`src/rtl/zipo_mem_arbiter.sv`:
```
// zipo_mem_arbiter
//
// Shares the core's single memory port between the instruction-fetch
// requester (IF, reads only) and the load/store requester (LS, reads and
// writes). Each access is sequenced by a two-state FSM. After the grant the
// FSM waits a fixed MEM_LATENCY cycles, then captures the memory read bus.
// When both requesters ask at once, the one that was not granted last wins.
//
// Parameters
//   ADDR_W       address width
//   DATA_W       data width
//   MEM_LATENCY  cycles from mem_addr registered to mem_read valid (1..15)
//
// Ports
//   clk, rst                  clock (rising edge), async active-high reset
//   if_req/if_addr            fetch request; held until if_gnt
//   if_gnt                    one-cycle pulse: fetch accepted
//   if_rvalid/if_rdata        one-cycle pulse with the fetched word
//   ls_req/ls_we/ls_addr/
//   ls_wdata                  load/store request; held until ls_gnt
//   ls_gnt                    one-cycle pulse: load/store accepted
//   ls_done/ls_rdata          one-cycle completion pulse; load data on reads
//   mem_rw/mem_addr/mem_write memory write enable, address, write data
//   mem_read                  memory read data
module zipo_mem_arbiter #(
    parameter int ADDR_W      = 64,
    parameter int DATA_W      = 64,
    parameter int MEM_LATENCY = 1
) (
    input  logic              clk,
    input  logic              rst,
    input  logic              if_req,
    input  logic [ADDR_W-1:0] if_addr,
    output logic              if_gnt,
    output logic              if_rvalid,
    output logic [DATA_W-1:0] if_rdata,
    input  logic              ls_req,
    input  logic              ls_we,
    input  logic [ADDR_W-1:0] ls_addr,
    input  logic [DATA_W-1:0] ls_wdata,
    output logic              ls_gnt,
    output logic              ls_done,
    output logic [DATA_W-1:0] ls_rdata,
    output logic              mem_rw,
    output logic [ADDR_W-1:0] mem_addr,
    output logic [DATA_W-1:0] mem_write,
    input  logic [DATA_W-1:0] mem_read
);

    typedef enum logic {IDLE, BUSY} state_t;
    typedef enum logic {OWN_IF, OWN_LS} owner_t;

    localparam int              CNT_W    = 4;
    localparam logic [CNT_W-1:0] CNT_INIT = CNT_W'(MEM_LATENCY - 1);

    state_t           state;
    owner_t           last_grant;   // also the owner of the access in flight
    logic [CNT_W-1:0] cnt;
    logic             pick_ls;

    // LS wins when it is the only requester, or on a tie when IF was
    // granted last. Resetting last_grant to LS hands the first tie to IF.
    always_comb begin
        pick_ls = ls_req && (!if_req || (last_grant == OWN_IF));
    end

    always_ff @(posedge clk or posedge rst) begin
        if (rst) begin
            state      <= IDLE;
            last_grant <= OWN_LS;
            cnt        <= '0;
            if_gnt     <= 1'b0;
            ls_gnt     <= 1'b0;
            if_rvalid  <= 1'b0;
            ls_done    <= 1'b0;
            if_rdata   <= '0;
            ls_rdata   <= '0;
            mem_rw     <= 1'b0;
            mem_addr   <= '0;
            mem_write  <= '0;
        end else begin
            // Handshake outputs are single-cycle pulses.
            if_gnt    <= 1'b0;
            ls_gnt    <= 1'b0;
            if_rvalid <= 1'b0;
            ls_done   <= 1'b0;

            case (state)
                IDLE: begin
                    mem_rw <= 1'b0;
                    if (if_req || ls_req) begin
                        if (pick_ls) begin
                            mem_addr   <= ls_addr;
                            mem_rw     <= ls_we;
                            mem_write  <= ls_wdata;
                            ls_gnt     <= 1'b1;
                            last_grant <= OWN_LS;
                        end else begin
                            mem_addr   <= if_addr;
                            if_gnt     <= 1'b1;
                            last_grant <= OWN_IF;
                        end
                        cnt   <= CNT_INIT;
                        state <= BUSY;
                    end
                end

                BUSY: begin
                    if (cnt != '0) begin
                        cnt <= cnt - 1'b1;
                    end else begin
                        if (last_grant == OWN_IF) begin
                            if_rdata  <= mem_read;
                            if_rvalid <= 1'b1;
                        end else begin
                            // mem_rw still reflects ls_we of the access in
                            // flight, so a store leaves ls_rdata untouched.
                            if (!mem_rw) begin
                                ls_rdata <= mem_read;
                            end
                            ls_done <= 1'b1;
                        end
                        mem_rw <= 1'b0;
                        state  <= IDLE;
                    end
                end

                default: state <= IDLE;
            endcase
        end
    end

endmodule

```
`config.mk`:
```
export PLATFORM = asap7
export DESIGN_NAME = zipo_mem_arbiter
export DESIGN_NICKNAME = d
export VERILOG_FILES = /design/src/rtl/zipo_mem_arbiter.sv
export SDC_FILE = /design/constraint.sdc
export NUM_CORES = 1
export LEC_CHECK = 0
export ABC_AREA = 1
export ABC_CLOCK_PERIOD_IN_PS = 2200
export BUFFER_PORTS_ARGS = -buffer_cell BUFx2_ASAP7_75t_R
export CAP_MARGIN = 10
export CELL_PAD_IN_SITES_DETAIL_PLACEMENT = 0
export CELL_PAD_IN_SITES_GLOBAL_PLACEMENT = 2
export CORE_MARGIN = 1.5
export CORE_UTILIZATION = 32
export CORNER = BC
export DETAILED_ROUTE_END_ITERATION = 10
export PLACE_DENSITY = 0.78
export SLEW_MARGIN = 20
export SYNTH_ARGS = -nofsm -noshare
export SYNTH_HDL_FRONTEND = slang
export SYNTH_SLANG_ARGS = --single-unit
```
`constraint.sdc`:
```
# times in ps, capacitances in fF
create_clock -name clk -period 2200 [get_ports clk]
set_clock_uncertainty 10 [all_clocks]
set_input_delay 110 -clock clk [delete_from_list [all_inputs] [get_ports clk]]
set_output_delay 110 -clock clk [all_outputs]
set_load 2 [all_outputs]
```
== Yosys cells after proc, flatten, opt, wreduce, memory -nomap -nowiden ==
Index checks and enable logic that the tools add are counted.

* Flip-flop bits (word level): 267
* Input bits: 261
* Output and inout port bits: 261
* Logic and storage cells: 53

* $add $sub $neg: 1
* Equality and inequality tests: 3
* Mux-type cells: 23
* Bitwise logic cells: 4
* Reduce and logical (&&, ||, !) cells: 10

{| class="wikitable"
|+ Operators by type and width
! operator !! count
|-
| $mux 64 || 1
|-
| $mux 1 || 17
|-
| $mux 4 || 2
|-
| $pmux 4 s2 || 1
|-
| $reduce_and 3->1 || 2
|-
| $ne 2x2->1 const B || 2
|-
| $not 1->1 || 4
|-
| $pmux 1 s2 || 2
|-
| $reduce_and 2->1 || 2
|-
| $reduce_and 4->1 || 1
|-
| $reduce_bool 4->1 || 1
|-
| $sub 4x1->4 const B || 1
|-
| $logic_or 1x1->1 || 2
|-
| $ne 2x1->1 const B || 1
|-
| $logic_and 1x1->1 || 1
|-
| $logic_not 1->1 || 1
|}

== Longest topological paths before layout ==
* Depth after elaboration: 6
* Depth in mapped cells: 8
* Mapped depth without buffers: 6

== Least setup slack after synthesis ==
Ideal clock, no wire load.

* Path type: input to register
* Start: in if_req
* End: reg mem_addr[10]
* Library setup time: 15.1 ps
* Arrival: 212.1 ps
* Data required time: 2174.9 ps
* Path slack: 1962.8 ps
* Stages on the path: 7
* Buffers on the path: 3
* Cell sequence: OA21x2 -> BUFx2 -> INVx2 -> BUFx3 -> BUFx3 -> NAND2x1 -> OAI21x1

* Cells in the longest elaborated chain, start to end: 4
* Elaborated cells on any way between the ends: 6
* Classes of those cells: 1 x mux; 5 x reduce/logical

{| class="wikitable"
|+ Ends and longest elaborated chain
! element !! line !! source
|-
| from (decl) || 32 || <nowiki>input logic if_req,</nowiki>
|-
| $logic_not 1->1 || 64 || <nowiki>pick_ls = ls_req && (!if_req || (last_grant == OWN_IF));</nowiki>
|-
| $logic_or 1x1->1 || 64 ||
|-
| $logic_and 1x1->1 || 64 ||
|-
| $mux 64 || 92 || <nowiki>if (pick_ls) begin</nowiki>
|-
| to (signal assigned) || 93 || <nowiki>mem_addr <= ls_addr;</nowiki>
|-
| to (signal assigned) || 99 || <nowiki>mem_addr <= if_addr;</nowiki>
|-
| to (decl) || 45 || <nowiki>output logic [ADDR_W-1:0] mem_addr,</nowiki>
|}

Several ways; a longest one is shown, not always the timed one.
A chain may end at the register's enable or synchronous reset.

== Worst setup path in the final report ==
* Start: reg last_grant
* End: reg mem_write[32]

* Cells in the longest elaborated chain, start to end: 4

{| class="wikitable"
|+ Ends and longest elaborated chain
! element !! line !! source
|-
| from (decl) || 57 || <nowiki>owner_t last_grant;</nowiki>
|-
| from (signal assigned) || 70 || <nowiki>last_grant <= OWN_LS;</nowiki>
|-
| from (signal assigned) || 97 || <nowiki>last_grant <= OWN_LS;</nowiki>
|-
| from (signal assigned) || 101 || <nowiki>last_grant <= OWN_IF;</nowiki>
|-
| $not 1->1 (no source line) || -- ||
|-
| $logic_or 1x1->1 || 64 ||
|-
| $logic_and 1x1->1 || 64 ||
|-
| $reduce_and 3->1 (no source line) || -- ||
|-
| to (signal assigned) || 95 || <nowiki>mem_write <= ls_wdata;</nowiki>
|-
| to (decl) || 46 || <nowiki>output logic [DATA_W-1:0] mem_write,</nowiki>
|}

No other way between the ends.

==> impl_metrics.yaml <==
critical_path:
  worst-path-stages: 7
  cp.required_ps: 2247
  regToRegSetupSlack_ps: 1797
  timing.critical_path.buf_inv: 2
  crit_path_max_incr_delay_ps: 111
  cell_count_of_the_worst_reg_to_reg_path: 7
  crit_path_end_kind: "flip-flop"
  critical_path.slowest_cell: "NOR2x2"
  rr_startpoint: "last_grant"
  critical-path-top-cell-by-count: "NAND2x1"
  critical_path_arrival_ps: 449
  timing.critical_path.cells: "INVx2, NAND2x1, NAND2x2, NOR2x2, BUFx6f, NAND2x1, OAI21x1"
  terminus_of_the_critical_flop_to_flop_path: "mem_write[32]"
  worst_setup_path_endpoint: "mem_write[32]"
  worst_path_dominant_cell_family: "simple AND/OR/NAND/NOR gates"
  start_kind: "flip-flop"
  critPathLaunch: "last_grant"
  worstPathMaxFanout: 74
  timing.setup.critical_path_class: "reg -> reg"
clocking:
  numClockSinks: 267
  numCtsBuffers: 16
  cts.reportedPaths.clkPinSlew_ps: 18
  cts_root_buffer: "BUFx8"
  postCtsSetupBuffers: 0
  post_cts.resized_instances: 0
  hold_buffers: 0
  clock_tree.htree_level_count: 1
  cts_buffer_depth: 3
  cts_tree: "built"
  worst_skew_pair.late_latency_ps: 67
place:
  port_buffers: 521
  gp_congestion: 0.5687
  dp_hpwl_mm: 4.253
final_layout:
  num-fill-cells: 3201
  most_frequent_cells_in_the_layout: "BUFx2 (521), DFFASRHQNx1 (267), TIEHIx1 (267)"
  most_frequent_standard_cell_in_the_layout_excluding_fill_and_tap_cells: "BUFx2"
  n_antenna_cell: 0
  total_nets_final: 2347
  area.growth.synth_to_final_pct: 29.06
  final_core_utilization_pct: 41.91
  layout_cell_share_with_drive_strength_beyond_1_pct: 27.62
power_and_ir_drop:
  power_w: 0.0006940
  ir_worst_vdd_mv: 0.7703
  power_per_cell_area_nw_per_um2: 2767
  power_leakage_nw: 108.9
timing:
  final_max_slew_viol_count: 0
  final.period_utilization_pct: 18.31
  post_route_minimum_period_ps: 402.8
  setup-tns-final_ps: 0
  tightestPinTransition_ps: 243.1
  report.final.hold_viol_count: 0
  relSlewSlack_pct: 24.04
  fmax_mhz: 2482
  rsz0062_at_grt: "no"
  finalSetupViolations: 0
synthesis:
  netlist.area_leader.share_pct: 52.09
  synth.largest_area_cell: "DFFASRHQNx1"
  synth_cells: 1344
  mappedNetlistArea_um2: 194.3
  yosys-top-cells-area: "DFFASRHQNx1 (52%), NOR2x1 (12%), OAI21x1 (12%), AOI21x1 (7.9%), INVx1 (6.0%)"
  synthDistinctLibCells: 21
  yosysWarnings: 1
  ys_seq_elements: 267
  average_cell_area_after_synthesis_um2: 0.1446
  synth.yosys.seq_area_share_pct: 52.09
drt:
  route.layer.m2.wl_mm: 1.912
  drt.antenna.violating_nets: 0
  routed_wirelength_mm: 5.542
  drt_first_pass_iters: 4
  routed-wl-m3_mm: 2.188
  drcViolationCount: 0
  dr_total_vias: 14060
  routed-wl-m4_um: 913
  drt_iter0_drc: 209
  wl_per_cell_um: 2.435
  vias_per_cell: 6.177
die:
  design.core.area_um2: 598.4
  initial_utilization_pct: 32.48
  dieWidth_um: 27.64
  floorplan.die_area_um2: 764.1
  design.portCount: 522
  die_height_um: 27.64
  floorplan.rows: 90
grt:
  globalRouteOverflowTotal: 0
  use_m3_pct: 14.19
  global_route.usage.total_pct: 8.571
  grt_max_degree: 96
  grt_util_m4_pct: 6.670
  first_global_vias: 13440
  globalRoute.busiestLayer: "M2"
  grt_use_m2_pct: 17.76
  wire_length_of_the_first_global_routing_pass_mm: 8.195
outcome:
  outcome: "complete, no violations"
min_path:
  worstHoldPathType: "reg -> reg"
job:
  max_cap_violations: 0
==> flip-flops by register name, indices dropped and copies added, names as in the netlist <==
signal      count
cnt             4
if_gnt          1
if_rdata       64
if_rvalid       1
last_grant      1
ls_done         1
ls_gnt          1
ls_rdata       64
mem_addr       64
mem_rw          1
mem_write      64
state           1
==> cell type report <==
class | count | area, um2 | share of cell area [%]
tie cells | 267 | 11.68 | 4.657
multi-input cells | 730 | 74.37 | 29.66
well taps | 180 | 5.249 | 2.093
flip-flops and latches | 267 | 101.2 | 40.36
clock buffers | 21 | 5.949 | 2.372
inverters | 269 | 11.84 | 4.721
clock inverters | 7 | 0.5832 | 0.2325
repair buffers | 535 | 39.91 | 15.91
==> power breakdown <==
group          internal, W  switching (W)
Combinational     0.000109       0.000163
Clock            0.0000783      0.0000685
Sequential        0.000246      0.0000298
==> worst min path at each step <==
stage                        startpoint             to  cells after the start
after global placement    mem_write[55]  mem_write[55]                      1
final                     mem_write[56]  mem_write[56]                      1
after floorplan           mem_write[62]  mem_write[62]                      1
after global routing      mem_write[56]  mem_write[56]                      1
after detailed placement   mem_write[9]   mem_write[9]                      1
after CTS                 mem_write[55]  mem_write[55]                      1
==> stage by stage <==
stage,hold WS (ps),worst slack [ps],instance area [um2],instances
after detailed placement,28.10,1748,243.6,2246
after floorplan,26.91,1390,206.0,1610
after global routing,28.80,1786,250.8,2276
final,27.90,1797,250.8,2276
after CTS,28.32,1807,250.1,2274
after global placement,27.98,1748,243.6,2246
==> Yosys cell counts (all sizes together) <==
cell,n
INV,269
DFFASRHQN,267
NOR2,261
OAI21,194
NAND2,134
AOI21,131
BUF,77
AO21,2
OAI22,2
XOR2,2
AND2,1
NAND3,1
NOR3,1
OA21,1
TIEHI,1
==> routing by layer <==
metal | up-vias | share of wire [%]
M1 | 5242 | -
M2 | 7569 | 35
M3 | 941 | 39
M4 | 304 | 16
M5 | 2 | 9.5
M6 | 0 | 0
M7 | - | 0
==> kinds of logic after synthesis <==
family | share of synthesized area (%)
AOI/OAI and AO/OA | 19.80
xor gates and xnor gates | 0.1651
buffers and inverters | 9.716
DFF | 52.09
other | 0.02251
and+or+nand+nor | 18.21
(Power assumes the default switching activity.)
